This run uses the IHP SG13G2 PDK with a modified .lib file. The gates' delay, capacitance and power values were changed, so the results differ from those of the original IHP SG13G2. The other PDK files (.lef, .gds, wire RC) are unchanged.

**config.mk**
```make
export PLATFORM = ihp-sg13g2
export DESIGN_NAME = rate_tick_counter_flat
export DESIGN_NICKNAME = d
export VERILOG_FILES = /design/src/rtl/rate_tick_counter_pkg.sv /design/src/rtl/rate_tick_counter_if.sv /design/src/rtl/rate_tick_counter_divider.sv /design/src/rtl/rate_tick_counter.sv /design/src/flat_wrapper.sv
export SDC_FILE = /design/constraint.sdc
export NUM_CORES = 1
export LEC_CHECK = 0
export BUFFER_PORTS_ARGS = -buffer_cell sg13g2_buf_2
export CAP_MARGIN = 10
export CORE_MARGIN = 24
export CORE_UTILIZATION = 50
export DETAILED_ROUTE_END_ITERATION = 7
export GPL_TIMING_DRIVEN = 1
export HOLD_SLACK_MARGIN = 0.05
export LIB_FILES = /design/modified/sg13g2_stdcell_typ_1p20V_25C.lib
export PLACE_DENSITY = 0.79
export REMOVE_ABC_BUFFERS = 1
export SLEW_MARGIN = 20
export SYNTH_ARGS = -nofsm -noshare
export SYNTH_HDL_FRONTEND = slang
export SYNTH_SLANG_ARGS = --single-unit
export TNS_END_PERCENT = 10
```
**constraint.sdc**
```tcl
create_clock -name i_clk -period 2.2 [get_ports i_clk]
set_clock_uncertainty 0.2 [all_clocks]
set_input_delay 0.11 -clock i_clk [delete_from_list [all_inputs] [get_ports i_clk]]
set_output_delay 0.11 -clock i_clk [all_outputs]
set_load 0.05 [all_outputs]
```
**src/rtl/rate_tick_counter_pkg.sv**
```systemverilog
// Shared types and helpers for the programmable-rate tick counter.
package rate_tick_pkg;

  typedef enum logic [1:0] {
    ST_IDLE  = 2'd0,
    ST_RUN   = 2'd1,
    ST_PAUSE = 2'd2
  } state_e;

  // Clocks per tick for a given speed; only ever evaluated at elaboration.
  function automatic int unsigned period_for(input int unsigned base,
                                             input int unsigned speed,
                                             input logic        slow);
    int unsigned p;
    if (speed == 32'd0) begin
      p = base;
    end else if (slow) begin
      p = base * speed;
    end else begin
      p = base / speed;
    end
    if (p == 32'd0) begin
      p = 32'd1;
    end else begin
      p = p;
    end
    return p;
  endfunction

endpackage

```
**src/rtl/rate_tick_counter_if.sv**
```systemverilog
// Control/status bundle of rate_tick_counter. With COUNT_DOWN_EN defined the
// bundle carries the extra i_dir direction input.
interface rate_tick_counter_if #(
  parameter int unsigned CNT_W     = 4,
  parameter int unsigned MAX_SPEED = 8
);
  localparam int unsigned SPD_W = $clog2(MAX_SPEED + 1);

  logic             i_start;
  logic             i_pause;
  logic             i_stop;
  logic             i_speed_up;
  logic             i_speed_dn;
  logic             i_slow;
`ifdef COUNT_DOWN_EN
  logic             i_dir;
`endif
  logic [CNT_W-1:0] o_count;
  logic             o_tick;
  logic             o_wrap;
  logic [SPD_W-1:0] o_speed;
  logic [1:0]       o_state;

  modport master (
    output i_start, i_pause, i_stop, i_speed_up, i_speed_dn, i_slow,
`ifdef COUNT_DOWN_EN
    output i_dir,
`endif
    input  o_count, o_tick, o_wrap, o_speed, o_state
  );

  modport slave (
    input  i_start, i_pause, i_stop, i_speed_up, i_speed_dn, i_slow,
`ifdef COUNT_DOWN_EN
    input  i_dir,
`endif
    output o_count, o_tick, o_wrap, o_speed, o_state
  );

endinterface

```
**src/rtl/rate_tick_counter_divider.sv**
```systemverilog
// Period divider: constant period table, restart on speed/mode change and
// expiry strobe. A config change is seen one cycle after it lands and clears
// the divider without a tick, so a shorter period can never be overshot.
module rate_divider
  import rate_tick_pkg::*;
#(
  parameter int unsigned BASE_PERIOD = 100000,
  parameter int unsigned MAX_SPEED   = 8,
  localparam int unsigned SPD_W      = $clog2(MAX_SPEED + 1)
) (
  input  logic             i_clk,
  input  logic             i_rst,
  input  logic [SPD_W-1:0] speed_i,
  input  logic             slow_i,
  input  logic             run_i,
  input  logic             clr_i,
  output logic             expire_o
);

  localparam int unsigned DIV_W = $clog2(BASE_PERIOD * MAX_SPEED + 1);

  logic [DIV_W-1:0] fast_last_s [MAX_SPEED+1];
  logic [DIV_W-1:0] slow_last_s [MAX_SPEED+1];

  for (genvar s = 0; s <= MAX_SPEED; s++) begin : g_tbl
    assign fast_last_s[s] = DIV_W'(period_for(BASE_PERIOD, s, 1'b0) - 32'd1);
    assign slow_last_s[s] = DIV_W'(period_for(BASE_PERIOD, s, 1'b1) - 32'd1);
  end

  logic [DIV_W-1:0] div_q, div_d;
  logic [SPD_W-1:0] speed_prev_q;
  logic             slow_q, slow_prev_q;
  logic [DIV_W-1:0] last_s;
  logic             cfg_chg_s, at_last_s, expire_s;

  always_comb begin
    cfg_chg_s = (speed_i != speed_prev_q) || (slow_q != slow_prev_q);
    last_s    = slow_q ? slow_last_s[speed_i] : fast_last_s[speed_i];
    at_last_s = (div_q == last_s);
    expire_s  = run_i && !cfg_chg_s && at_last_s;
    div_d     = div_q;
    if (clr_i || cfg_chg_s) begin
      div_d = {DIV_W{1'b0}};
    end else if (run_i) begin
      if (at_last_s) begin
        div_d = {DIV_W{1'b0}};
      end else begin
        div_d = div_q + DIV_W'(1'b1);
      end
    end else begin
      div_d = div_q;
    end
  end

  always_ff @(posedge i_clk) begin
    if (i_rst) begin
      div_q        <= {DIV_W{1'b0}};
      speed_prev_q <= SPD_W'(1'b1);
      slow_q       <= 1'b0;
      slow_prev_q  <= 1'b0;
    end else begin
      div_q        <= div_d;
      speed_prev_q <= speed_i;
      slow_q       <= slow_i;
      slow_prev_q  <= slow_q;
    end
  end

  assign expire_o = expire_s;

endmodule

```
**src/rtl/rate_tick_counter.sv**
```systemverilog
// Programmable-rate tick counter: run/pause/stop FSM, saturating speed
// register and tick counter. COUNT_DOWN_EN adds down-counting via i_dir.
module rate_tick_counter
  import rate_tick_pkg::*;
#(
  parameter int unsigned BASE_PERIOD = 100000,
  parameter int unsigned CNT_W       = 4,
  parameter int unsigned MAX_SPEED   = 8
) (
  input  logic                i_clk,
  input  logic                i_rst,
  rate_tick_counter_if.slave  ctl
);

  localparam int unsigned       SPD_W   = $clog2(MAX_SPEED + 1);
  localparam logic [SPD_W-1:0]  SPD_MIN = SPD_W'(1);
  localparam logic [SPD_W-1:0]  SPD_MAX = SPD_W'(MAX_SPEED);
  localparam logic [CNT_W-1:0]  CNT_MAX = {CNT_W{1'b1}};

  state_e           state_q;
  logic [SPD_W-1:0] speed_q, speed_d;
  logic [CNT_W-1:0] count_q, count_d;
  logic             tick_q, tick_d;
  logic             wrap_q, wrap_d;
  logic             run_s, expire_s, dir_s;

  // Divider only advances while RUN is kept; pause/stop freeze or clear it.
  assign run_s = (state_q == ST_RUN) && !ctl.i_stop && !ctl.i_pause;

`ifdef COUNT_DOWN_EN
  assign dir_s = ctl.i_dir;
`else
  assign dir_s = 1'b0;
`endif

  rate_divider #(
    .BASE_PERIOD (BASE_PERIOD),
    .MAX_SPEED   (MAX_SPEED)
  ) u_div (
    .i_clk    (i_clk),
    .i_rst    (i_rst),
    .speed_i  (speed_q),
    .slow_i   (ctl.i_slow),
    .run_i    (run_s),
    .clr_i    (ctl.i_stop),
    .expire_o (expire_s)
  );

  always_comb begin
    speed_d = speed_q;
    if (ctl.i_speed_up && !ctl.i_speed_dn) begin
      if (speed_q != SPD_MAX) begin
        speed_d = speed_q + SPD_W'(1'b1);
      end else begin
        speed_d = speed_q;
      end
    end else if (ctl.i_speed_dn && !ctl.i_speed_up) begin
      if (speed_q != SPD_MIN) begin
        speed_d = speed_q - SPD_W'(1'b1);
      end else begin
        speed_d = speed_q;
      end
    end else begin
      speed_d = speed_q;
    end
  end

  always_comb begin
    count_d = count_q;
    wrap_d  = 1'b0;
    tick_d  = expire_s;
    if (ctl.i_stop) begin
      count_d = {CNT_W{1'b0}};
    end else if (expire_s) begin
      if (dir_s) begin
        count_d = count_q - CNT_W'(1'b1);
        wrap_d  = (count_q == {CNT_W{1'b0}});
      end else begin
        count_d = count_q + CNT_W'(1'b1);
        wrap_d  = (count_q == CNT_MAX);
      end
    end else begin
      count_d = count_q;
    end
  end

  // Command priority is stop > pause > start, also outside RUN.
  always_ff @(posedge i_clk) begin
    if (i_rst) begin
      state_q <= ST_IDLE;
    end else begin
      case (state_q)
        ST_IDLE: begin
          if (!ctl.i_stop && !ctl.i_pause && ctl.i_start) state_q <= ST_RUN;
          else                                             state_q <= ST_IDLE;
        end
        ST_RUN: begin
          if (ctl.i_stop)       state_q <= ST_IDLE;
          else if (ctl.i_pause) state_q <= ST_PAUSE;
          else                  state_q <= ST_RUN;
        end
        ST_PAUSE: begin
          if (ctl.i_stop)                          state_q <= ST_IDLE;
          else if (!ctl.i_pause && ctl.i_start)    state_q <= ST_RUN;
          else                                     state_q <= ST_PAUSE;
        end
        default: state_q <= ST_IDLE;
      endcase
    end
  end

  always_ff @(posedge i_clk) begin
    if (i_rst) begin
      speed_q <= SPD_MIN;
      count_q <= {CNT_W{1'b0}};
      tick_q  <= 1'b0;
      wrap_q  <= 1'b0;
    end else begin
      speed_q <= speed_d;
      count_q <= count_d;
      tick_q  <= tick_d;
      wrap_q  <= wrap_d;
    end
  end

  assign ctl.o_count = count_q;
  assign ctl.o_tick  = tick_q;
  assign ctl.o_wrap  = wrap_q;
  assign ctl.o_speed = speed_q;
  assign ctl.o_state = state_q;

endmodule

```
**src/flat_wrapper.sv**
```systemverilog
// flat-port wrapper written by rule: the top's interface ports become plain ports
module rate_tick_counter_flat import rate_tick_pkg::*;
#(
  parameter int unsigned BASE_PERIOD = 100000,
  parameter int unsigned CNT_W       = 4,
  parameter int unsigned MAX_SPEED   = 8
)
  (i_clk, i_rst, ctl_i_start, ctl_i_pause, ctl_i_stop, ctl_i_speed_up, ctl_i_speed_dn, ctl_i_slow, ctl_o_count, ctl_o_tick, ctl_o_wrap, ctl_o_speed, ctl_o_state);
  rate_tick_counter_if #(.CNT_W(CNT_W), .MAX_SPEED(MAX_SPEED)) ctl_i ();
  input  logic i_clk;
  input  logic i_rst;
  input wire logic [$bits(ctl_i.i_start)-1:0] ctl_i_start;
  input wire logic [$bits(ctl_i.i_pause)-1:0] ctl_i_pause;
  input wire logic [$bits(ctl_i.i_stop)-1:0] ctl_i_stop;
  input wire logic [$bits(ctl_i.i_speed_up)-1:0] ctl_i_speed_up;
  input wire logic [$bits(ctl_i.i_speed_dn)-1:0] ctl_i_speed_dn;
  input wire logic [$bits(ctl_i.i_slow)-1:0] ctl_i_slow;
  output wire logic [$bits(ctl_i.o_count)-1:0] ctl_o_count;
  output wire logic [$bits(ctl_i.o_tick)-1:0] ctl_o_tick;
  output wire logic [$bits(ctl_i.o_wrap)-1:0] ctl_o_wrap;
  output wire logic [$bits(ctl_i.o_speed)-1:0] ctl_o_speed;
  output wire logic [$bits(ctl_i.o_state)-1:0] ctl_o_state;
  assign ctl_i.i_start = ctl_i_start;
  assign ctl_i.i_pause = ctl_i_pause;
  assign ctl_i.i_stop = ctl_i_stop;
  assign ctl_i.i_speed_up = ctl_i_speed_up;
  assign ctl_i.i_speed_dn = ctl_i_speed_dn;
  assign ctl_i.i_slow = ctl_i_slow;
  assign ctl_o_count = ctl_i.o_count;
  assign ctl_o_tick = ctl_i.o_tick;
  assign ctl_o_wrap = ctl_i.o_wrap;
  assign ctl_o_speed = ctl_i.o_speed;
  assign ctl_o_state = ctl_i.o_state;
  rate_tick_counter #(.BASE_PERIOD(BASE_PERIOD), .CNT_W(CNT_W), .MAX_SPEED(MAX_SPEED)) u_core (.i_clk(i_clk), .i_rst(i_rst), .ctl(ctl_i));
endmodule
```
**ihp-sg13g2_excerpts/config.mk**
```make
# Excerpt of ihp-sg13g2/config.mk
# The design's config.mk overrides what is set with ?=.
export DONT_USE_CELLS += \
sg13g2_lgcp_1 \
sg13g2_sighold \
sg13g2_slgcp_1 \
sg13g2_dfrbp_2
export CORE_MARGIN ?= 17.5
export PLACE_DENSITY ?= 0.65
export MIN_ROUTING_LAYER    ?= Metal2
export MAX_ROUTING_LAYER    ?= Metal5
```
**ihp-sg13g2_excerpts/tech.lef**
```lef
# Excerpt of ihp-sg13g2/lef/sg13g2_tech.lef
LAYER Metal1
  TYPE ROUTING ;
  DIRECTION HORIZONTAL ;
  PITCH 0.42 ;
  WIDTH 0.16 ;
END Metal1
LAYER Metal2
  TYPE ROUTING ;
  DIRECTION VERTICAL ;
  PITCH 0.48 ;
  WIDTH 0.20 ;
END Metal2
LAYER Metal3
  TYPE ROUTING ;
  DIRECTION HORIZONTAL ;
  PITCH 0.42 ;
  WIDTH 0.20 ;
END Metal3
LAYER Metal4
  TYPE ROUTING ;
  DIRECTION VERTICAL ;
  PITCH 0.48 ;
  WIDTH 0.20 ;
END Metal4
LAYER Metal5
  TYPE ROUTING ;
  DIRECTION HORIZONTAL ;
  PITCH 0.42 ;
  WIDTH 0.20 ;
END Metal5
# Excerpt of ihp-sg13g2/lef/sg13g2_stdcell.lef
SITE CoreSite
  CLASS CORE ;
  SIZE 0.48 BY 3.78 ;
END CoreSite
```
**ihp-sg13g2_excerpts/setRC.tcl**
```tcl
# Excerpt of ihp-sg13g2/setRC.tcl
# Resistance in kohm and capacitance in pF, per um of wire. Final timing uses extracted values instead.
set_layer_rc -layer Metal2 -resistance 2.53519E-03 -capacitance 1.69121E-04
set_layer_rc -layer Metal3 -resistance 1.54329E-03 -capacitance 1.82832E-04
set_layer_rc -layer Metal4 -resistance 6.31424E-04 -capacitance 1.66454E-04
set_layer_rc -layer Metal5 -resistance 6.84051E-04 -capacitance 8.57431E-05
set_wire_rc -signal -resistance 2.07259E-03 -capacitance 1.73072E-04
set_wire_rc -clock -resistance 2.48603E-03 -capacitance 1.44812E-04
```
**ihp-sg13g2_excerpts/modified/cells.lib**
```liberty
/* modified .lib: these are not the original PDK's values */
/* An excerpt, not the whole library; the values are the modified ones that the flow read. Cells:
   for some kinds of gate, the type with the most total area after synthesis of the first run. Some
   cells of the worst setup path after synthesis of the first run are included. Some of that path's
   arcs have their delay table, with only the index points near the path's slews and loads. Of an
   arc's conditions, only those that set its delay on the path are kept. The other tables are
   samples, cut to their first index points. Other cells, attributes and tables are omitted. */
/* /design/modified/sg13g2_stdcell_typ_1p20V_25C.lib (modified) */
library (sg13g2_stdcell_typ_1p20V_25C) {
  delay_model : table_lookup;
  capacitive_load_unit (1,pf);
  leakage_power_unit : "1pW";
  time_unit : "1ns";
  voltage_unit : "1V";
  input_threshold_pct_fall : 50;
  input_threshold_pct_rise : 50;
  nom_voltage : 1.2;
  output_threshold_pct_fall : 50;
  output_threshold_pct_rise : 50;
  slew_lower_threshold_pct_fall : 20;
  slew_lower_threshold_pct_rise : 20;
  slew_upper_threshold_pct_fall : 80;
  slew_upper_threshold_pct_rise : 80;
  power_lut_template (POWER_7x7ds1) {
    variable_1 : input_transition_time;
    variable_2 : total_output_net_capacitance;
  }
  lu_table_template (TIMING_DELAY_7x7ds1) {
    variable_1 : input_net_transition;
    variable_2 : total_output_net_capacitance;
  }
  power_lut_template (passive_POWER_7x1ds1) {
    variable_1 : input_transition_time;
  }
  cell (sg13g2_a21oi_1) {
    area : 9.072;
    cell_leakage_power : 61.8176;
    pin (Y) {
      direction : "output";
      function : "!((A1*A2)+B1)";
      timing () {
        related_pin : "A1";
        timing_sense : negative_unate;
        timing_type : combinational;
        cell_rise (TIMING_DELAY_7x7ds1) {
          index_1 ("0.0186, 0.0966");
          index_2 ("0.001, 0.0234");
          values ( \
            "0.0530085, 0.201934", \
            "0.082092, 0.238613" \
          );
        }
      }
    }
    pin (A1) {
      direction : "input";
      capacitance : 0.00271253;
    }
    pin (A2) {
      direction : "input";
      capacitance : 0.00274454;
    }
    pin (B1) {
      direction : "input";
      capacitance : 0.00259046;
    }
  }
  cell (sg13g2_and2_1) {
    area : 9.072;
    cell_leakage_power : 81.1899;
    pin (X) {
      direction : "output";
      function : "(A*B)";
    }
    pin (A) {
      direction : "input";
      capacitance : 0.00221203;
    }
    pin (B) {
      direction : "input";
      capacitance : 0.00220642;
    }
  }
  cell (sg13g2_and4_2) {
    area : 16.3296;
    pin (X) {
      direction : "output";
      function : "(A*B*C*D)";
      timing () {
        related_pin : "D";
        timing_sense : positive_unate;
        timing_type : combinational;
        cell_rise (TIMING_DELAY_7x7ds1) {
          index_1 ("0.174, 0.3294, 0.6408");
          index_2 ("0.001, 0.0468");
          values ( \
            "0.270707, 0.394861", \
            "0.313512, 0.440845", \
            "0.380479, 0.514602" \
          );
        }
      }
    }
    pin (A) {
      direction : "input";
      capacitance : 0.00206509;
    }
    pin (B) {
      direction : "input";
      capacitance : 0.00216854;
    }
    pin (C) {
      direction : "input";
      capacitance : 0.00216664;
    }
    pin (D) {
      direction : "input";
      capacitance : 0.00217248;
    }
  }
  cell (sg13g2_buf_1) {
    area : 7.2576;
    cell_leakage_power : 62.8807;
    pin (X) {
      direction : "output";
      function : "A";
      timing () {
        related_pin : "A";
        timing_sense : positive_unate;
        timing_type : combinational;
        cell_rise (TIMING_DELAY_7x7ds1) {
          index_1 ("0.0186, 0.0966, 0.174");
          index_2 ("0.001, 0.0234, 0.039");
          values ( \
            "0.0347906, 0.0807205, 0.111224", \
            "0.058082, 0.10446, 0.135012", \
            "0.0726516, 0.119545, 0.15004" \
          );
        }
      }
    }
    pin (A) {
      direction : "input";
      capacitance : 0.00199178;
    }
  }
  cell (sg13g2_dfrbpq_1) {
    area : 48.9888;
    cell_leakage_power : 280.784;
    pin (Q) {
      direction : "output";
      function : "IQ";
      timing () {
        related_pin : "CLK";
        timing_sense : non_unate;
        timing_type : rising_edge;
        cell_rise (TIMING_DELAY_7x7ds1) {
          index_1 ("0.0186, 0.0966");
          index_2 ("0.0234, 0.039, 0.0648, 0.108");
          values ( \
            "0.183891, 0.219844, 0.279496, 0.378716", \
            "0.215553, 0.251601, 0.310956, 0.410242" \
          );
        }
      }
    }
    pin (CLK) {
      direction : "input";
      capacitance : 0.00246502;
      internal_power () {
        rise_power (passive_POWER_7x1ds1) {
          index_1 ("0.0186, 0.0966, 0.174");
          values ( \
            "0.00839557, 0.00810198, 0.00812204" \
          );
        }
      }
    }
    pin (D) {
      direction : "input";
      capacitance : 0.00126346;
    }
    pin (RESET_B) {
      direction : "input";
      capacitance : 0.00452713;
    }
    ff (IQ,IQN) {
      clear : "RESET_B'";
      clocked_on : "CLK";
      next_state : "D";
    }
  }
  cell (sg13g2_inv_1) {
    area : 5.4432;
    cell_leakage_power : 35.9118;
    pin (Y) {
      direction : "output";
      function : "!(A)";
      timing () {
        related_pin : "A";
        timing_sense : negative_unate;
        timing_type : combinational;
        cell_rise (TIMING_DELAY_7x7ds1) {
          index_1 ("0.0186, 0.0966");
          index_2 ("0.001, 0.0234");
          values ( \
            "0.0170687, 0.0704644", \
            "0.0330617, 0.105725" \
          );
        }
      }
    }
    pin (A) {
      direction : "input";
      capacitance : 0.00306817;
    }
  }
  cell (sg13g2_mux2_1) {
    area : 18.144;
    cell_leakage_power : 241.412;
    pin (X) {
      direction : "output";
      function : "(!S*A0)+(S*A1)";
      timing () {
        related_pin : "A0";
        timing_sense : positive_unate;
        timing_type : combinational;
        cell_rise (TIMING_DELAY_7x7ds1) {
          index_1 ("0.0186, 0.0966, 0.174");
          index_2 ("0.001, 0.0234, 0.039");
          values ( \
            "0.055989, 0.106037, 0.137495", \
            "0.081157, 0.13144, 0.162967", \
            "0.0982836, 0.1492, 0.180828" \
          );
        }
      }
    }
    pin (A0) {
      direction : "input";
      capacitance : 0.00358691;
    }
    pin (A1) {
      direction : "input";
      capacitance : 0.00372115;
    }
    pin (S) {
      direction : "input";
      capacitance : 0.0065149;
    }
  }
  cell (sg13g2_nand3_1) {
    area : 9.072;
    cell_leakage_power : 82.8256;
    pin (Y) {
      direction : "output";
      function : "!(A*B*C)";
    }
    pin (A) {
      direction : "input";
      capacitance : 0.00339813;
    }
    pin (B) {
      direction : "input";
      capacitance : 0.0035512;
    }
    pin (C) {
      direction : "input";
      capacitance : 0.00351542;
    }
  }
  cell (sg13g2_nand4_1) {
    area : 10.8864;
    pin (Y) {
      direction : "output";
      function : "!(A*B*C*D)";
      timing () {
        related_pin : "C";
        timing_sense : negative_unate;
        timing_type : combinational;
        cell_fall (TIMING_DELAY_7x7ds1) {
          index_1 ("0.0186, 0.0966, 0.174");
          index_2 ("0.001, 0.0234");
          values ( \
            "0.0823573, 0.267399", \
            "0.109034, 0.298586", \
            "0.127674, 0.325697" \
          );
        }
      }
    }
    pin (A) {
      direction : "input";
      capacitance : 0.00338782;
    }
    pin (B) {
      direction : "input";
      capacitance : 0.0035522;
    }
    pin (C) {
      direction : "input";
      capacitance : 0.0035743;
    }
    pin (D) {
      direction : "input";
      capacitance : 0.00353922;
    }
  }
  cell (sg13g2_nor3_1) {
    area : 9.072;
    cell_leakage_power : 51.3454;
    pin (Y) {
      direction : "output";
      function : "!(A+B+C)";
      internal_power () {
        related_pin : "C";
        rise_power (POWER_7x7ds1) {
          index_1 ("0.0186, 0.0966, 0.174");
          index_2 ("0.001, 0.0234");
          values ( \
            "0.0045068, 0.00500255", \
            "0.00430199, 0.00467706", \
            "0.00448066, 0.00459246" \
          );
        }
      }
    }
    pin (A) {
      direction : "input";
      capacitance : 0.00261955;
    }
    pin (B) {
      direction : "input";
      capacitance : 0.00262937;
    }
    pin (C) {
      direction : "input";
      capacitance : 0.00252192;
    }
  }
  cell (sg13g2_nor3_2) {
    area : 16.3296;
    pin (Y) {
      direction : "output";
      function : "!(A+B+C)";
      timing () {
        related_pin : "C";
        timing_sense : negative_unate;
        timing_type : combinational;
        cell_rise (TIMING_DELAY_7x7ds1) {
          index_1 ("0.0186, 0.0966");
          index_2 ("0.001, 0.0468, 0.078");
          values ( \
            "0.04352, 0.238314, 0.367313", \
            "0.0653558, 0.265869, 0.395542" \
          );
        }
      }
    }
    pin (A) {
      direction : "input";
      capacitance : 0.00501093;
    }
    pin (B) {
      direction : "input";
      capacitance : 0.00500407;
    }
    pin (C) {
      direction : "input";
      capacitance : 0.00484751;
    }
  }
  cell (sg13g2_o21ai_1) {
    area : 9.072;
    cell_leakage_power : 122.841;
    pin (Y) {
      direction : "output";
      function : "!((A1+A2)*B1)";
      timing () {
        related_pin : "A1";
        timing_sense : negative_unate;
        timing_type : combinational;
        cell_rise (TIMING_DELAY_7x7ds1) {
          index_1 ("0.0186, 0.0966");
          index_2 ("0.001, 0.0234");
          values ( \
            "0.0661731, 0.221391", \
            "0.0943948, 0.253472" \
          );
        }
      }
    }
    pin (A1) {
      direction : "input";
      capacitance : 0.00448416;
    }
    pin (A2) {
      direction : "input";
      capacitance : 0.004443;
    }
    pin (B1) {
      direction : "input";
      capacitance : 0.00426881;
    }
  }
  cell (sg13g2_or3_1) {
    area : 12.7008;
    cell_leakage_power : 82.9076;
    pin (X) {
      direction : "output";
      function : "(A+B+C)";
    }
    pin (A) {
      direction : "input";
      capacitance : 0.00280177;
    }
    pin (B) {
      direction : "input";
      capacitance : 0.00272984;
    }
    pin (C) {
      direction : "input";
      capacitance : 0.00259533;
    }
  }
  cell (sg13g2_or4_1) {
    area : 14.5152;
    pin (X) {
      direction : "output";
      function : "(A+B+C+D)";
      timing () {
        related_pin : "D";
        timing_sense : positive_unate;
        timing_type : combinational;
        cell_fall (TIMING_DELAY_7x7ds1) {
          index_1 ("0.174, 0.3294");
          index_2 ("0.001, 0.0234");
          values ( \
            "0.186737, 0.272463", \
            "0.224192, 0.311458" \
          );
        }
      }
    }
    pin (A) {
      direction : "input";
      capacitance : 0.00279488;
    }
    pin (B) {
      direction : "input";
      capacitance : 0.00269692;
    }
    pin (C) {
      direction : "input";
      capacitance : 0.00266154;
    }
    pin (D) {
      direction : "input";
      capacitance : 0.00257287;
    }
  }
  cell (sg13g2_tiehi) {
    area : 7.2576;
    cell_leakage_power : 35.4203;
    pin (L_HI) {
      direction : "output";
      function : "1";
    }
  }
  cell (sg13g2_xnor2_1) {
    area : 14.5152;
    cell_leakage_power : 144.128;
    pin (Y) {
      direction : "output";
      function : "!(A^B)";
      internal_power () {
        related_pin : "B";
        rise_power (POWER_7x7ds1) {
          index_1 ("0.0186, 0.0966, 0.174");
          index_2 ("0.001, 0.0234, 0.039");
          values ( \
            "0.0112161, 0.0111695, 0.010915", \
            "0.0107406, 0.0109629, 0.0109089", \
            "0.0107485, 0.0109826, 0.010905" \
          );
        }
      }
    }
    pin (A) {
      direction : "input";
      capacitance : 0.0053407;
    }
    pin (B) {
      direction : "input";
      capacitance : 0.00483389;
    }
  }
  cell (sg13g2_xor2_1) {
    area : 14.5152;
    pin (X) {
      direction : "output";
      function : "(A^B)";
      timing () {
        related_pin : "B";
        timing_sense : positive_unate;
        timing_type : combinational;
        when : "!A";
        cell_fall (TIMING_DELAY_7x7ds1) {
          index_1 ("0.0186, 0.0966");
          index_2 ("0.001, 0.0234");
          values ( \
            "0.0761066, 0.133363", \
            "0.105447, 0.164062" \
          );
        }
      }
    }
    pin (A) {
      direction : "input";
      capacitance : 0.00545801;
    }
    pin (B) {
      direction : "input";
      capacitance : 0.00487883;
    }
  }
}
```
# results with the modified .lib
Word level (Yosys, flattened, before mapping)

Memories as Yosys holds them, arrays and structs flattened.
Index checks and enable logic that the tools add are counted.

Add/subtract/negate cells: 4
Multiply operators: 0
Divide/modulo/power cells: 0
Order comparisons: 1
Equal/unequal tests: 9
Shift operators: 0
Mux-type cells: 16
Bitwise gates (word level): 2
Reductions and logical operators: 23

Operator list:

| cell                    | count |
|---|---|
| $mux W20                | 6 |
| $add A20 B1 Y20 const B | 1 |
| $eq A20 B20 Y1          | 1 |
| $mux W4                 | 4 |
| $logic_and A1 B1 Y1     | 9 |
| $add A4 B1 Y4 const B   | 2 |
| $mux W2                 | 4 |
| $pmux W2 S3             | 1 |
| $ge A5 B5 Y1 const B    | 1 |
| $logic_not A1 Y1        | 5 |
| $not A4 Y5              | 1 |
| $eq A4 B4 Y1 const B    | 1 |
| $ne A4 B1 Y1 const B    | 1 |
| $ne A4 B4 Y1            | 1 |
| $ne A4 B4 Y1 const B    | 1 |
| $reduce_bool A2 Y1      | 2 |
| $reduce_or A2 Y1        | 2 |
| $sub A4 B1 Y4 const B   | 1 |
| $reduce_and A3 Y1       | 1 |
| $reduce_or A3 Y1        | 1 |
| $eq A2 B1 Y1 const B    | 1 |
| $eq A2 B2 Y1 const B    | 1 |
| $logic_not A2 Y1        | 1 |
| $logic_or A1 B1 Y1      | 2 |
| other kinds (4)         | 4 |

Register bits after elaboration: 38
Latch bits: 0
Memory bits (writable): 0
Memory bits (read-only): 640
Logic and storage cells: 66
Memories: 2

Memory list:

| memory           | depth | width | rd ports | clocked after memory_dff | wr ports | RTL line                        | text |
|---|---|---|---|---|---|---|---|
| (name not given) | 16    | 20    | 1        | 0                        | 0        | rate_tick_counter_divider.sv:38 | `last_s = slow_q ? slow_last_s[speed_i] : fast_last_s[speed_i];` |
| (name not given) | 16    | 20    | 1        | 0                        | 0        | rate_tick_counter_divider.sv:38 |  |

Logic depth before layout (Yosys ltp)

Gate-level depths: netlist of the first run.

Depth in word-level cells: 9
Gate-level depth with buffers: 11
Mapped depth without buffers: 8

Modules after synthesis

From an unflattened synthesis of the first run, not the netlist that was laid out.

Cell total of the unflattened synthesis: 308
Area total of the unflattened synthesis: 4,706.3 µm²

Modules (own cells, without submodules):

| module            | times used | cells an instance | area each (µm²) | seq. area each (µm²) |
|---|---|---|---|---|
| rate_divider      | 1          | 242               | 3,554.2         | 1,273.7 |
| rate_tick_counter | 1          | 66                | 1,152.0         | 587.9 |

Worst setup path after synthesis of the first run

Ideal clock, no wire load.

Path kind: reg2reg
Start: register u_core.state_q[0] (netlist: u_core.ctl.o_state[0])
End: register u_core.u_div.div_q[19]
Arrival: 1,789 ps
Data required time: 1,897 ps
Setup slack: 107 ps
Cell stages (with the launch flop): 9
Cell sequence: dfrbpq_1 -> nor2b_2 -> nand4_1 -> nor4_2 -> and4_2 -> nand4_1 -> or4_1 -> xor2_1 -> nor3_2

Longest elaborated chain between the ends: 3

RTL lines:

| item                             | RTL line                        | text |
|---|---|---|
| from (decl)                      | rate_tick_counter.sv:20         | `state_e state_q;` |
| from (signal assigned)           | rate_tick_counter.sv:90         | `state_q <= ST_IDLE;` |
| from (signal assigned)           | rate_tick_counter.sv:94         | `if (!ctl.i_stop && !ctl.i_pause && ctl.i_start) state_q <= ST_RUN;` |
| from (signal assigned)           | rate_tick_counter.sv:95         | `else state_q <= ST_IDLE;` |
| $eq A2 B1 Y1                     | rate_tick_counter.sv:28         | `assign run_s = (state_q == ST_RUN) && !ctl.i_stop && !ctl.i_pause;` |
| $logic_and A1 B1 Y1 (2 in a row) | rate_tick_counter.sv:28         |  |
| to (signal assigned)             | rate_tick_counter_divider.sv:57 | `div_q <= {DIV_W{1'b0}};` |
| to (signal assigned)             | rate_tick_counter_divider.sv:62 | `div_q <= div_d;` |
| to (decl)                        | rate_tick_counter_divider.sv:30 | `logic [DIV_W-1:0] div_q, div_d;` |

Every way passes these cells.
A chain may end at the register's enable or synchronous reset.

Worst setup path after layout of the first run

Start: input ctl_i_pause
End: register u_core.u_div.div_q[19]

Longest elaborated chain between the ends: 2

RTL lines:

| item                | RTL line                | text |
|---|---|---|
| from (decl)         | flat_wrapper.sv:13      | `input wire logic [$bits(ctl_i.i_pause)-1:0] ctl_i_pause;` |
| $logic_not A1 Y1    | rate_tick_counter.sv:28 |  |
| $logic_and A1 B1 Y1 | rate_tick_counter.sv:28 |  |

Every way passes these cells.

Use of the excerpt's cells after synthesis of the first run

Instances and area:

| library cell                  | count | area (µm²) |
|---|---|---|
| dfrbpq_1                      | 38    | 1,861.6 |
| xnor2_1                       | 31    | 450.0 |
| nor3_1                        | 33    | 299.4 |
| o21ai_1                       | 21    | 190.5 |
| xor2_1                        | 12    | 174.2 |
| a21oi_1                       | 17    | 154.2 |
| buf_1                         | 20    | 145.2 |
| nand3_1                       | 13    | 117.9 |
| inv_1                         | 15    | 81.6 |
| nand4_1                       | 6     | 65.3 |
| and2_1                        | 7     | 63.5 |
| or3_1                         | 5     | 63.5 |
| mux2_1                        | 2     | 36.3 |
| or4_1                         | 2     | 29.0 |
| and4_2                        | 1     | 16.3 |
| nor3_2                        | 1     | 16.3 |
| tiehi                         | 1     | 7.3 |
| types not in the excerpt (15) | 105   | 995.7 |
| total                         | 330   | 4,767.8 |

Slew, load and delay along the worst setup path after synthesis of the first run

Ideal clock, no wire load.

Path kind: reg2reg
Clock arrival at the launching flip-flop: 0.0000 ns

Arc by arc:

| library cell | pins     | edges        | slew at the input (ns) | output load (pF) | cell delay (ns) | output arrival (ns) |
|---|---|---|---|---|---|---|
| dfrbpq_1     | CLK to Q | rise to rise | 0.0000                 | 0.0581           | 0.2565          | 0.2565 |
| nor2b_2      | B_N to Y | rise to rise | 0.2010                 | 0.0114           | 0.1686          | 0.4250 |
| nand4_1      | C to Y   | rise to fall | 0.0795                 | 0.0149           | 0.2203          | 0.6454 |
| nor4_2       | B to Y   | fall to rise | 0.2055                 | 0.0144           | 0.2219          | 0.8672 |
| and4_2       | D to X   | rise to rise | 0.1794                 | 0.0158           | 0.3125          | 1.1797 |
| nand4_1      | D to Y   | rise to fall | 0.0842                 | 0.0171           | 0.2442          | 1.4240 |
| or4_1        | D to X   | fall to fall | 0.2292                 | 0.0048           | 0.2147          | 1.6386 |
| xor2_1       | B to X   | fall to fall | 0.0499                 | 0.0047           | 0.0974          | 1.7360 |
| nor3_2       | C to Y   | fall to rise | 0.0501                 | 0.0012           | 0.0534          | 1.7895 |

Arrival: 1.7895 ns
Data required time: 1.8967 ns
Setup slack: 0.1072 ns

# results with the modified .lib
==> results of run 1 <==
-- cells by family after synthesis --
group	Yosys count	synth area share [%]
buffers and inverters	36	4.95
other	1	0.152
muxes	2	0.761
and+or+nand+nor	150	29.2
xor gates and xnor gates	43	13.1
AOI/OAI and AO/OA	60	12.8
DFF	38	39.0
-- placed cells by master (no fill, tap or decap), drive strengths merged --
cell type | netlist | routed
inv | 15 | 15
a21oi | 17 | 17
xor2 | 12 | 12
or2 | 6 | 6
and2 | 8 | 8
nand4 | 6 | 6
nor4 | 4 | 4
nand2 | 15 | 15
or4 | 2 | 2
a221oi | 5 | 5
mux2 | 2 | 2
a22oi | 12 | 12
dfrbpq | 38 | 38
or3 | 5 | 5
nand2b | 7 | 7
nor2 | 26 | 26
o21ai | 21 | 21
a21o | 5 | 5
buf | 21 | 60
nand3b | 3 | 3
and4 | 4 | 4
nor2b | 17 | 17
tiehi | 1 | 38
dlygate4sd3 | 0 | 7
xnor2 | 31 | 31
nand3 | 13 | 13
nor3 | 34 | 34
-- registers in the layout, indices dropped and copies added, names as in the netlist --
| name | count |
|---|---|
| u_core.ctl.o_speed | 4 |
| u_core.u_div.speed_prev_q | 4 |
| u_core.ctl.o_tick | 1 |
| u_core.u_div.slow_prev_q | 1 |
| u_core.u_div.div_q | 20 |
| u_core.ctl.o_state | 2 |
| u_core.ctl.o_count | 4 |
| u_core.ctl.o_wrap | 1 |
| u_core.u_div.slow_q | 1 |
-- power breakdown --
part	switching, µW	internal [µW]	total [µW]
clock	154	188	342
combinational	130	94.3	224
sequential	7.63	719	727
-- layout make-up --
class                      instances  share of cell area (%)
timing repair buffer              56                    9.14
inverter                          15                    1.47
tie                               38                    4.98
sequential                        38                    33.6
clock buffer                      11                    2.69
multi-input combinational        255                    48.1
-- cell usage after synthesis, types with 3 or more instances --
master           instances
sg13g2_xor2_1           12
sg13g2_nor2_1           26
sg13g2_and4_1            3
sg13g2_nor4_1            3
sg13g2_buf_1            20
sg13g2_nand2b_1          7
sg13g2_nand3_1          13
sg13g2_a22oi_1          12
sg13g2_o21ai_1          21
sg13g2_nor3_1           33
sg13g2_nand4_1           6
sg13g2_nor2b_1          16
sg13g2_a221oi_1          5
sg13g2_and2_1            7
sg13g2_dfrbpq_1         38
sg13g2_a21oi_1          17
sg13g2_inv_1            15
sg13g2_xnor2_1          31
sg13g2_nand3b_1          3
sg13g2_nand2_1          15
sg13g2_or3_1             5
sg13g2_or2_1             6
sg13g2_a21o_1            5
-- worst max-delay path, delay by kind of cell --
| family | cells | cell delay [ns] |
|---|---|---|
| buffers and inverters | 3 | 0.41 |
| AND/OR/NAND/NOR | 7 | 1.27 |
| XOR/XNOR | 1 | 0.11 |
-- per-layer routing --
metal,up-vias,part of all wire (%)
Metal1,1299,-
Metal2,1142,52
Metal4,3,5.8
Metal5,-,0.25
Metal3,85,42
-- stage by stage --
step / power (µW) / setup slack, ns / std cells
finish: 1290 / 0.155 / 413
global route: 1350 / 0.0811 / 413
CTS: 1300 / 0.159 / 413
detailed placement: 945 / 0.192 / 395
global placement: 941 / 0.207 / 395
floorplan: 883 / -0.393 / 346
-- timing repair --
action	in CTS	in global routing
setup buffers	0	0
hold buffers	7	0
hold endpoints to repair	20	0
-- path summary, 6_finish.rpt --
| check | depth (start not counted) | endpoint | startpoint | slack, ns |
|---|---|---|---|---|
| min reg2reg | 2 | u_core.ctl.o_wrap | u_core.ctl.o_count[3] | 0.07 |
| min | 2 | u_core.ctl.o_wrap | u_core.ctl.o_count[3] | 0.07 |
| max reg2reg | 9 | u_core.u_div.div_q[19] | u_core.u_div.div_q[0] | 0.18 |
| max | 11 | u_core.u_div.div_q[19] | ctl_i_pause | 0.15 |
==> flow_summary.rst, run 1 <==
.. list-table::
   :header-rows: 1

   * - Metric
     - Value
   * - Average via count per standard cell
     - 6.12
   * - Number of buffers on the longest clock path
     - 2
   * - Worst slew margin relative to its limit
     - 88.4%
   * - Global-route congestion overflow total
     - 0
   * - Worst Setup End Kind
     - flop
   * - Footprint of the multi-input gates
     - 0.00266 mm²
   * - Length of the first detailed-routing pass in iterations
     - 4
   * - All-Layer GR Usage
     - 6.17%
   * - Antenna-violating nets left
     - 0
   * - Slowest cell on crit path
     - sg13g2_and4_2
   * - Post-route core utilization
     - 60.1%
   * - Number of placement rows
     - 25
   * - Routability Congestion
     - 0.518
   * - Startpoint kind of the worst setup timing path
     - primary input
   * - Routed Metal2 length
     - 4810 µm
   * - Cell area after placement
     - 0.00527 mm²
   * - Type of the tightest min-delay check
     - flop to flop
   * - Floorplan die area
     - 0.0212 mm²
   * - Final setup TNS
     - 0 ns
   * - Chip width
     - 146 µm
   * - Starting utilization of the core area
     - 51.8%
   * - Crit Path Max Fanout
     - 6
   * - Cell type with the highest aggregate area in the netlist
     - sg13g2_dfrbpq_1
   * - Flip-flop and latch count after synthesis
     - 38
   * - CTS Buf Count
     - 9
   * - Fin crit share
     - 93.0%
   * - Power per standard cell area
     - 233 mW/mm²
   * - Area share of the leading cell type in the synthesized netlist
     - 39.0%
   * - Metal4 layer usage reported by global route
     - 0.0856%
   * - Run status
     - finished clean
   * - Max-fanout violation count
     - 0
   * - Worst EP required
     - 2.05 ns
   * - P_leak
     - 0.153 µW
   * - Number of tap cells inserted
     - 0
   * - First-pass GRT wire length
     - 15200 µm
   * - Most used flip-flop cell after synthesis
     - sg13g2_dfrbpq_1
   * - Signal arrival time at the worst endpoint
     - 1.89 ns
   * - Metal4 Wirelength
     - 538 µm
   * - Crit path kind
     - primary input to flop
   * - Number of antenna violations at the first check in global routing
     - 0
   * - Synth cell types
     - 32
   * - Clock edge transition at the registers on the reported setup and hold paths
     - 0.03 ns
   * - Area inside the core boundary
     - 0.00921 mm²
   * - Syn-to-layout area delta
     - 16.1%
   * - Fraction of the yosys area taken by sequential cells
     - 39.0%
   * - Total inserted antenna cells
     - 0
   * - Netlist Area Pre-Place
     - 0.00477 mm²
   * - Clock Tree Root
     - sg13g2_buf_4
   * - Unrepaired setup endpoints after global routing
     - false
   * - DR iter-0 viols
     - 190
   * - IO Pins
     - 20
   * - Final setup violating endpoints
     - 0
   * - Maximum VDD drop
     - 0.00165 V
   * - Fillers
     - 506
   * - Final net count
     - 421
   * - Number of remaining DRC errors
     - 0
   * - Half-perimeter wire length of the detailed placement result
     - 7130 µm
   * - Vias
     - 2529
   * - TritonCTS clock tree
     - done
   * - Proportion of layout cells with a drive suffix above 1
     - 8.72%
   * - Mapped Avg Cell Area
     - 14.4 µm²
   * - Per-cell routed wire length
     - 22.4 µm
   * - Most common cell on crit path
     - sg13g2_nand4_1
   * - Worst hold slack after final layout
     - 0.0729 ns
   * - Clock period minus final worst setup slack
     - 2.05 ns
   * - Synth Instances
     - 330
   * - Final number of max-transition violations
     - 0
   * - Max H-tree Level
     - 3
   * - Warnings from Yosys
     - 1
   * - Global routing Metal3 resource utilization
     - 9.34%
   * - Slew at the pin closest to its max-slew limit
     - 0.292 ns
   * - Number of hold-slack violations in the final timing report
     - 0
   * - Fmax
     - 489 MHz
   * - Number of global-route vias before repair
     - 2521
   * - Max-cap violation count
     - 0
   * - Post-cts repair resize count
     - 0
   * - Metal2 Resource Use GR
     - 16.0%
   * - Stage delay of the slowest cell on the critical path
     - 0.34 ns
   * - Pin count of the biggest net entering global routing
     - 9
   * - Latest clock arrival within the worst-skew pair
     - 0.15 ns
   * - Sinks on Clock Net
     - 38
   * - Final instance area
     - 0.00554 mm²
   * - Cells along the critical path
     - dlygate4sd3_1 > buf_2 > nor2_1 > nand4_1 > nor4_2 > and4_2 > nand4_1 > buf_1 > or4_1 > xor2_1 > nor3_2
   * - Number of port buffers
     - 19
   * - Total Metal3 wirelength after detailed routing
     - 3890 µm
   * - Most area-consuming cells after synthesis
     - sg13g2_dfrbpq_1 39%, sg13g2_xnor2_1 9.4%, sg13g2_nor3_1 6.3%, sg13g2_o21ai_1 4.0%, sg13g2_nor2_1 4.0%
   * - Die Ht
     - 146 µm
   * - Wire length after detailed routing
     - 9270 µm
   * - Storage element area
     - 0.00186 mm²
   * - GRT busiest layer
     - Metal2
No activity file was read; power rests on OpenSTA's default activity.
==> run 2, diff against run 1 <==
PLACE_DENSITY = 0.75   (was 0.79)
SYNTH_HIERARCHICAL = 1   (was default)
# results with the modified .lib
==> run 2 against run 1 <==
  * Critical path type unchanged
  * Sequential power about the same
  * Synthesized cell count decreased by 6.7%
  * Routed wire length decreased by 8.9%
  * Final cell count decreased by 4.8%
  * Non-clock buffer count increased by 2
  * Clock-buffer cell count unchanged
==> flow_summary.rst, run 2 <==
.. list-table::
   :header-rows: 1

   * - Metric
     - Value
   * - Hold path endpoint
     - u_core/ctl.o_wrap
   * - Clock period minus final worst setup slack
     - 2.11 ns (+0.0688 ns)
   * - R2r endpoint
     - u_core/u_div/div_q[19]
   * - Number of remaining DRC errors
     - 0 (unchanged)
   * - Commonest cells in the synthesized netlist
     - 38 x sg13g2_dfrbpq_1, 28 x sg13g2_nor3_1, 27 x sg13g2_xor2_1
   * - Number of placement rows
     - 25 (unchanged)
   * - Synth Instances
     - 308 (-6.7%)
   * - Crit path kind
     - primary input to flop
   * - Crit Path Max Fanout
     - 4 (-2)
   * - Combinational power share
     - 16.2% (-1.1 points)
   * - Post-route core utilization
     - 59.4% (-0.71 points)
   * - Global-route congestion overflow total
     - 0 (unchanged)
   * - Startpoint of the worst hold path
     - u_core/ctl.o_count[3]
   * - P_leak
     - 0.156 µW (+1.4%)
   * - Worst Setup End Kind
     - flop
   * - Cell with the most instances after synthesis
     - sg13g2_dfrbpq_1
   * - Syn-to-layout area delta
     - 15.7%
   * - Warnings from Yosys
     - 5 (+4)
   * - Cells along the critical path
     - dlygate4sd3_1 > buf_2 > nor4_1 > and4_2 > and4_1 > and3_1 > and4_2 > nand4_1 > xor2_1 > nor3_2
   * - Sinks on Clock Net
     - 38 (unchanged)
   * - Wire length after detailed routing
     - 8450 µm (-8.9%)
   * - Per-cell routed wire length
     - 21.5 µm (-4.2%)
   * - Final setup TNS
     - 0 ns (unchanged)
   * - Max-fanout violation count
     - 0 (unchanged)
   * - Psw
     - 278 µW (-4.5%)
   * - Clock edge transition at the registers on the reported setup and hold paths
     - 0.03 ns (about the same)
   * - Final instance area
     - 0.00545 mm² (-1.7%)
   * - CTS Buf Count
     - 9 (unchanged)
   * - Synth cell types
     - 31 (-3.1%)
   * - Area share of the leading cell type in the synthesized netlist
     - 39.6% (+0.51 points)
   * - Cell area after placement
     - 0.00518 mm² (-1.9%)
   * - Post-Place Cells
     - 375 (-5.1%)
   * - Number of global-route vias before repair
     - 2310 (-8.4%)
   * - Cell type with the highest aggregate area in the netlist
     - sg13g2_dfrbpq_1
   * - Stage delay of the slowest cell on the critical path
     - 0.31 ns (-0.03 ns)
   * - Largest family of logic cells by synthesized area
     - simple AND/OR/NAND/NOR gates
   * - Final net count
     - 401 (-4.8%)
   * - Starting utilization of the core area
     - 51.4% (-0.42 points)
   * - Most common cell on crit path
     - sg13g2_and4_2
   * - Total inserted antenna cells
     - 0 (unchanged)
   * - Flip-flop and latch count after synthesis
     - 38 (unchanged)
   * - Max H-tree Level
     - 3 (unchanged)
   * - Most flop-heavy register
     - u_core/u_div/div_q
   * - Vias
     - 2340 (-7.5%)
   * - Worst R2R Start
     - u_core/ctl.o_state[0]
   * - Number of hold-slack violations in the final timing report
     - 0 (unchanged)
   * - Share of synthesized cell area in and, or, nand and nor gates
     - 27.8% (-1.4 points)
   * - Run status
     - finished clean
   * - Average via count per standard cell
     - 5.95 (-2.8%)
   * - Power per standard cell area
     - 234 mW/mm² (+0.39%)
   * - Share of the synthesized netlist area taken by xor and xnor gates
     - 13.9% (+0.79 points)
   * - First-pass GRT wire length
     - 13700 µm (-9.9%)
   * - All-Layer GR Usage
     - 5.53% (-0.63 points)
   * - Compound-cell area share of the yosys netlist
     - 10.6% (-2.2 points)
   * - Worst slew margin relative to its limit
     - 89.7% (+1.3 points)
   * - Fmax
     - 473 MHz (-3.3%)
   * - Startpoint kind of the worst setup timing path
     - primary input
   * - Post-layout power
     - 1280 µW (-1.3%)
   * - Most used flip-flop cell after synthesis
     - sg13g2_dfrbpq_1
   * - Type of the tightest min-delay check
     - flop to flop
   * - R2r setup slk
     - 0.14 ns (-0.04 ns)
   * - Proportion of layout cells with a drive suffix above 1
     - 9.67% (+0.95 points)
   * - Number of flip-flops in the largest register
     - 20 (unchanged)
   * - Fin crit share
     - 96.1% (+3.1 points)
   * - Final setup violating endpoints
     - 0 (unchanged)
   * - Latest clock arrival within the worst-skew pair
     - 0.15 ns (about the same)
   * - Part of the total power dissipated in sequential elements
     - 57.0% (+0.8 points)
   * - Slew at the pin closest to its max-slew limit
     - 0.258 ns (-0.0335 ns)
   * - TritonCTS clock tree
     - done
   * - Number of port buffers
     - 19 (unchanged)
   * - Mapped Avg Cell Area
     - 15.3 µm² (+5.8%)
   * - Netlist Area Pre-Place
     - 0.00471 mm² (-1.3%)
   * - Worst EP required
     - 2.05 ns (about the same)
   * - Length of the first detailed-routing pass in iterations
     - 4 (unchanged)
   * - Pint
     - 998 µW (-0.37%)
   * - Floorplan die area
     - 0.0210 mm² (-0.87%)
   * - Clock network fraction of total power
     - 26.8% (+0.3 points)
   * - Antenna-violating nets left
     - 0 (unchanged)
   * - Fraction of the yosys area taken by sequential cells
     - 39.6% (+0.51 points)
   * - Most area-consuming cells after synthesis
     - sg13g2_dfrbpq_1 40%, sg13g2_xor2_1 8.3%, sg13g2_xnor2_1 5.6%, sg13g2_nor3_1 5.4%, sg13g2_nor2b_1 4.0%
   * - Routability Congestion
     - 0.530 (+2.3%)
   * - Final number of max-transition violations
     - 0 (unchanged)
   * - DR iter-0 viols
     - 205 (+7.9%)
   * - Slowest cell on crit path
     - sg13g2_and4_2
   * - Pin count of the biggest net entering global routing
     - 9 (unchanged)
   * - Multiplexer share of the synthesized area
     - 2.35% (+1.6 points)
   * - Area inside the core boundary
     - 0.00916 mm² (-0.49%)
   * - Switching share of total power
     - 21.8% (-0.72 points)
   * - Clock Tree Root
     - sg13g2_buf_4
   * - Half-perimeter wire length of the detailed placement result
     - 6490 µm (-9.0%)
   * - IO Pins
     - 20 (unchanged)
   * - Maximum VDD drop
     - 0.00314 V (+91%)
   * - Signal arrival time at the worst endpoint
     - 1.96 ns (+0.07 ns)
   * - Max-cap violation count
     - 0 (unchanged)
   * - Most frequent cells in the layout
     - 38 x sg13g2_dfrbpq_1, 38 x sg13g2_tiehi, 31 x sg13g2_buf_1
   * - Post-route insts no fill
     - 393 (-4.8%)
   * - Chip width
     - 145 µm (-0.44%)
   * - Die Ht
     - 145 µm (-0.44%)
   * - Number of cells traversed by the worst hold path
     - 2 (unchanged)
   * - Number of antenna violations at the first check in global routing
     - 0 (unchanged)
   * - Number of tap cells inserted
     - 0 (unchanged)
   * - Number of buffers on the longest clock path
     - 2 (unchanged)
   * - Worst Reg2Reg Path Length in Cells
     - 9 (unchanged)
## run 2: cell types whose count changed in the layout (fill, tap and decap cells not counted), sizes merged, moves of 4 or more
cell,previous run,this run
nor2b,17,21
nand3,13,9
a22oi,12,8
nor3,34,30
xor2,12,27
and3,0,4
xnor2,31,18
and2,8,4
nor2,26,20
a21o,5,1
a21oi,17,13
inv,15,11
## run 2: power groups by stage
stage | registers, µW | clock network, µW | logic (µW)
after global placement | 733 | 0 | 192
after floorplan | 757 | 0 | 114
after CTS | 727 | 349 | 201
after global routing | 728 | 376 | 225
after detailed placement | 733 | 0 | 194
final | 727 | 343 | 206
## run 2: critical path, delay by kind of cell
kind | cells | cell delay (ns)
AND/OR/NAND/NOR | 7 | 1.41
buffers and inverters | 2 | 0.31
XOR/XNOR | 1 | 0.12
## run 2: cell type report
class | instances | area [µm²]
Clock buffer | 11 | 149
Timing Repair Buffer | 58 | 513
Sequential cell | 38 | 1860
Multi-Input combinational cell | 237 | 2590
Fill cell | 498 | 3720
Tie cell | 38 | 276
Inverter | 11 | 59.9
## run 2: kinds of logic after synthesis
kind of cell,Yosys count
compound gates,49
other cells,2
simple gates,138
flops,38
buf+inv,31
xor+xnor,45
mux,5
## run 2: timing repair
action | in CTS | in global routing
hold endpoints to repair | 15 | 0
hold buffers | 6 | 0
setup buffers | 0 | 1
gates resized for setup | 0 | 2
setup endpoints to repair | 0 | 4
## run 2: metrics by stage
| step | hold WS [ns] | setup slack, ns |
|---|---|---|
| detailed placement | 0.0286 | 0.0681 |
| global placement | 0.0270 | 0.139 |
| global route | 0.0954 | -0.0214 |
| finish | 0.0595 | 0.0860 |
| floorplan | -0.0448 | -0.715 |
| CTS | 0.0554 | 0.0516 |
## run 2: worst max path at each step
| stage | from | end | cells past startpoint |
|---|---|---|---|
| final | ctl_i_pause | u_core/u_div/div_q[19] | 10 |
| after CTS | u_core/u_div/slow_q | u_core/ctl.o_count[3] | 12 |
| after floorplan | u_core/ctl.o_speed[0] | u_core/ctl.o_count[3] | 10 |
| after global routing | u_core/ctl.o_speed[0] | u_core/ctl.o_count[2] | 12 |
| after detailed placement | u_core/u_div/slow_q | u_core/ctl.o_count[3] | 12 |
| after global placement | u_core/ctl.o_speed[2] | u_core/ctl.o_count[2] | 12 |
## run 2: routing by layer
layer	routed length (µm)	up-vias	GRT usage, %	share of wire, %
Metal2	4400	1041	14.4	52
Metal1	-	1231	-	-
Metal3	3660	68	8.30	43
Metal5	0	-	0	0
Metal4	386	0	0.151	4.6
==> run 3, diff against run 2 <==
ABC_AREA = 1   (was default)
# results with the modified .lib
==> run 3 against run 2 <==
  * Clock-buffer cell count unchanged
  * Largest power group unchanged
  * Highest routed layer is now Metal5
  * Synthesized cell count up 18%
  * Largest cell class unchanged
  * Register-to-register slack better by 0.11 ns
  * Die area up 2.2%
  * Combinational power up 10%
  * Setup slack better by 0.17 ns
==> flow_summary.rst, run 3 <==
.. list-table::
   :header-rows: 1

   * - Metric
     - Value
   * - Pre-CTS worst setup slack
     - 0.264 ns (+0.196 ns)
   * - Crit Path Max Fanout
     - 8 (+4)
   * - Most common cell on crit path
     - sg13g2_nor2_1
   * - Slew at the pin closest to its max-slew limit
     - 0.216 ns (-0.0426 ns)
   * - Flip-flop and latch count after synthesis
     - 38 (unchanged)
   * - Crit path kind
     - flop to flop
   * - Power per standard cell area
     - 232 mW/mm² (-0.99%)
   * - Mapped Avg Cell Area
     - 13.4 µm² (-13%)
   * - Most frequent cells in the layout
     - 104 x sg13g2_nor2_1, 38 x sg13g2_dfrbpq_1, 38 x sg13g2_tiehi
   * - Number of port buffers
     - 19 (unchanged)
   * - IO Pins
     - 20 (unchanged)
   * - Slowest cell on crit path
     - sg13g2_dfrbpq_1
   * - Unrepaired setup endpoints after global routing
     - false
   * - Pin count of the biggest net entering global routing
     - 9 (unchanged)
   * - P_leak
     - 0.155 µW (-0.52%)
   * - Area inside the core boundary
     - 0.00930 mm² (+1.5%)
   * - Setup fix buffers added after clock tree synthesis
     - 0 (unchanged)
   * - Cells along the critical path
     - buf_1 > nand2_2 > nor2_1 > nor2_1 > nor2_1 > xnor2_1 > nand2_1 > nor2_2 > nand2_1 > nor3_2 > nand2_2 > nor2_1 > inv_1 > nor2b_2 > nand2_1 > inv_1 > nand2_2 > inv_1 > nor2_1 > nor3_1
   * - Proportion of layout cells with a drive suffix above 1
     - 22.3% (+13 points)
   * - Post-CTS Hold Fix Bufs
     - 8 (+2)
   * - Fin crit share
     - 88.5% (-7.6 points)
   * - First-pass GRT wire length
     - 13200 µm (-3.1%)
   * - Total inserted antenna cells
     - 0 (unchanged)
   * - Number of global-route vias before repair
     - 2310 (unchanged)
   * - Max-fanout violation count
     - 0 (unchanged)
   * - Number of hold-slack violations in the final timing report
     - 0 (unchanged)
   * - Cell type with the highest aggregate area in the netlist
     - sg13g2_dfrbpq_1
   * - Number of remaining DRC errors
     - 0 (unchanged)
   * - Final setup TNS
     - 0 ns (unchanged)
   * - Average via count per standard cell
     - 5.05 (-15%)
   * - Max H-tree Level
     - 3 (unchanged)
   * - Number of flip-flops in the largest register
     - 20 (unchanged)
   * - Floorplan die area
     - 0.0215 mm² (+2.2%)
   * - TritonCTS clock tree
     - done
   * - Chip width
     - 147 µm (+1.1%)
   * - Synth cell types
     - 25 (-19%)
   * - All-Layer GR Usage
     - 5.37% (-0.16 points)
   * - Latest clock arrival within the worst-skew pair
     - 0.15 ns (about the same)
   * - Area share of the leading cell type in the synthesized netlist
     - 38.3% (-1.3 points)
   * - Post-cts repair resize count
     - 0 (unchanged)
   * - Die Ht
     - 147 µm (+1.1%)
   * - Number of tap cells inserted
     - 0 (unchanged)
   * - Fmax
     - 514 MHz (+8.6%)
   * - Vias
     - 2240 (-4.3%)
   * - Highest routed metal layer
     - Metal5
   * - Smallest setup slack after layout
     - 0.254 ns (+0.168 ns)
   * - Commonest cells in the synthesized netlist
     - 104 x sg13g2_nor2_1, 38 x sg13g2_dfrbpq_1, 33 x sg13g2_inv_1, 33 x sg13g2_nor2_2, 29 x sg13g2_xnor2_1
   * - Max-cap violation count
     - 0 (unchanged)
   * - Most common cell after layout, fill and taps aside
     - sg13g2_nor2_1
   * - Cell area after placement
     - 0.00525 mm² (+1.3%)
   * - Startpoint kind of the worst setup timing path
     - flop
   * - Global-route congestion overflow total
     - 0 (unchanged)
   * - Final instance area
     - 0.00552 mm² (+1.5%)
   * - Length of the first detailed-routing pass in iterations
     - 4 (unchanged)
   * - Routability Congestion
     - 0.523 (-1.2%)
   * - Number of placement rows
     - 25 (unchanged)
   * - Signal arrival time at the worst endpoint
     - 1.78 ns (-0.18 ns)
   * - Number of buffers on the longest clock path
     - 2 (unchanged)
   * - Clock edge transition at the registers on the reported setup and hold paths
     - 0.03 ns (about the same)
   * - Maximum VDD drop
     - 0.00263 V (-16%)
   * - Routed Metal2 length
     - 4200 µm (-4.7%)
   * - Most area-consuming cells after synthesis
     - sg13g2_dfrbpq_1 38%, sg13g2_nor2_1 16%, sg13g2_xnor2_1 8.7%, sg13g2_nor2_2 7.4%, sg13g2_nor3_1 4.8%
   * - Fraction of the yosys area taken by sequential cells
     - 38.3% (-1.3 points)
   * - Worst Setup End Kind
     - flop
   * - DR iter-0 viols
     - 105 (-49%)
   * - Metal4 Wirelength
     - 228 µm (-41%)
   * - Synth Instances
     - 364 (+18%)
   * - Syn-to-layout area delta
     - 13.6%
   * - Per-cell routed wire length
     - 17.9 µm (-17%)
   * - Sinks on Clock Net
     - 38 (unchanged)
   * - Total Metal3 wirelength after detailed routing
     - 3490 µm (-4.6%)
   * - Final net count
     - 452 (+13%)
   * - Run status
     - finished clean
   * - Most flop-heavy register
     - u_core/u_div/div_q
   * - Clock Tree Root
     - sg13g2_buf_4
   * - Clock period minus final worst setup slack
     - 1.95 ns (-0.168 ns)
   * - Stage delay of the slowest cell on the critical path
     - 0.21 ns (-0.10 ns)
   * - Antenna-violating nets left
     - 0 (unchanged)
   * - CTS Buf Count
     - 9 (unchanged)
   * - Worst slew margin relative to its limit
     - 91.4% (+1.7 points)
   * - Type of the tightest min-delay check
     - flop to flop
   * - Netlist Area Pre-Place
     - 0.00486 mm² (+3.4%)
   * - Worst EP required
     - 2.04 ns (about the same)
   * - Warnings from Yosys
     - 5 (unchanged)
   * - Wire length after detailed routing
     - 7940 µm (-6.0%)
   * - Most used flip-flop cell after synthesis
     - sg13g2_dfrbpq_1
   * - Starting utilization of the core area
     - 52.3% (+0.95 points)
   * - Cell with the most instances after synthesis
     - sg13g2_nor2_1
   * - Final setup violating endpoints
     - 0 (unchanged)
   * - Final number of max-transition violations
     - 0 (unchanged)
   * - Number of antenna violations at the first check in global routing
     - 0 (unchanged)
   * - Half-perimeter wire length of the detailed placement result
     - 6420 µm (-0.98%)
run 3: cell types whose count changed after synthesis, sizes merged, moves of 7 or more:
cell    before  now
o21ai       20    4
a221oi       7    0
xnor2       18   29
buf         20    7
nor2b       21   13
a22oi        8    1
nand2       14   39
nor2        20  137
inv         11   43
xor2        27    2
run 3: per-stage QoR:
| stage | util, % | power [µW] | hold WS, ns | cells |
|---|---|---|---|---|
| global route | 59.4 | 1360 | 0.0912 | 444 |
| CTS | 59.4 | 1290 | 0.0644 | 444 |
| detailed placement | 56.4 | 948 | 0.0415 | 425 |
| floorplan | - | 894 | -0.0448 | 393 |
| finish | 59.4 | 1280 | 0.0563 | 444 |
| global placement | 56.4 | 946 | 0.0426 | 425 |
run 3: per-layer routing:
layer | up-vias | GRT usage, %
Metal3 | 38 | 8.58
Metal2 | 936 | 13.3
Metal4 | 2 | 0.127
Metal1 | 1264 | -
Metal5 | - | 0
run 3: where the power goes:
group	switching, µW	internal [µW]	total, µW
sequential	7.28	721	728
clock	140	187	327
combinational	132	94.8	227
total	279	1000	1280
run 3: layout make-up:
| type | count | area (µm²) |
|---|---|---|
| tie | 38 | 276 |
| timing repair buffer | 40 | 397 |
| inverter | 43 | 259 |
| fill | 531 | 3770 |
| clock buffer | 11 | 149 |
| sequential | 38 | 1860 |
| multi-input combinational | 274 | 2580 |
run 3: path summary, 6_finish.rpt:
check | from | end | slack, ns | depth (start not counted)
max | u_core/ctl.o_speed[1] | u_core/ctl.o_count[3] | 0.25 | 20
min | u_core/ctl.o_count[3] | u_core/ctl.o_wrap | 0.06 | 2
max reg2reg | u_core/ctl.o_speed[1] | u_core/ctl.o_count[3] | 0.25 | 20
min reg2reg | u_core/ctl.o_count[3] | u_core/ctl.o_wrap | 0.06 | 2
run 3: worst max-delay path: cells and delay by family (launching register included):
kind | cells | cell delay [ns]
simple gates | 15 | 1.05
buf+inv | 4 | 0.28
xor+xnor | 1 | 0.10
flops | 1 | 0.21
run 3: cell families (layout without fill, tap and decap cells):
group                     Yosys count  in the layout  share of synthesized area (%)
AOI/OAI and AO/OA                  12             12                           2.50
xor gates and xnor gates           31             31                           9.25
buffers and inverters              50             94                           8.36
DFF                                38             38                           38.3
other                               2             38                          0.298
and+or+nand+nor                   231            231                           41.3
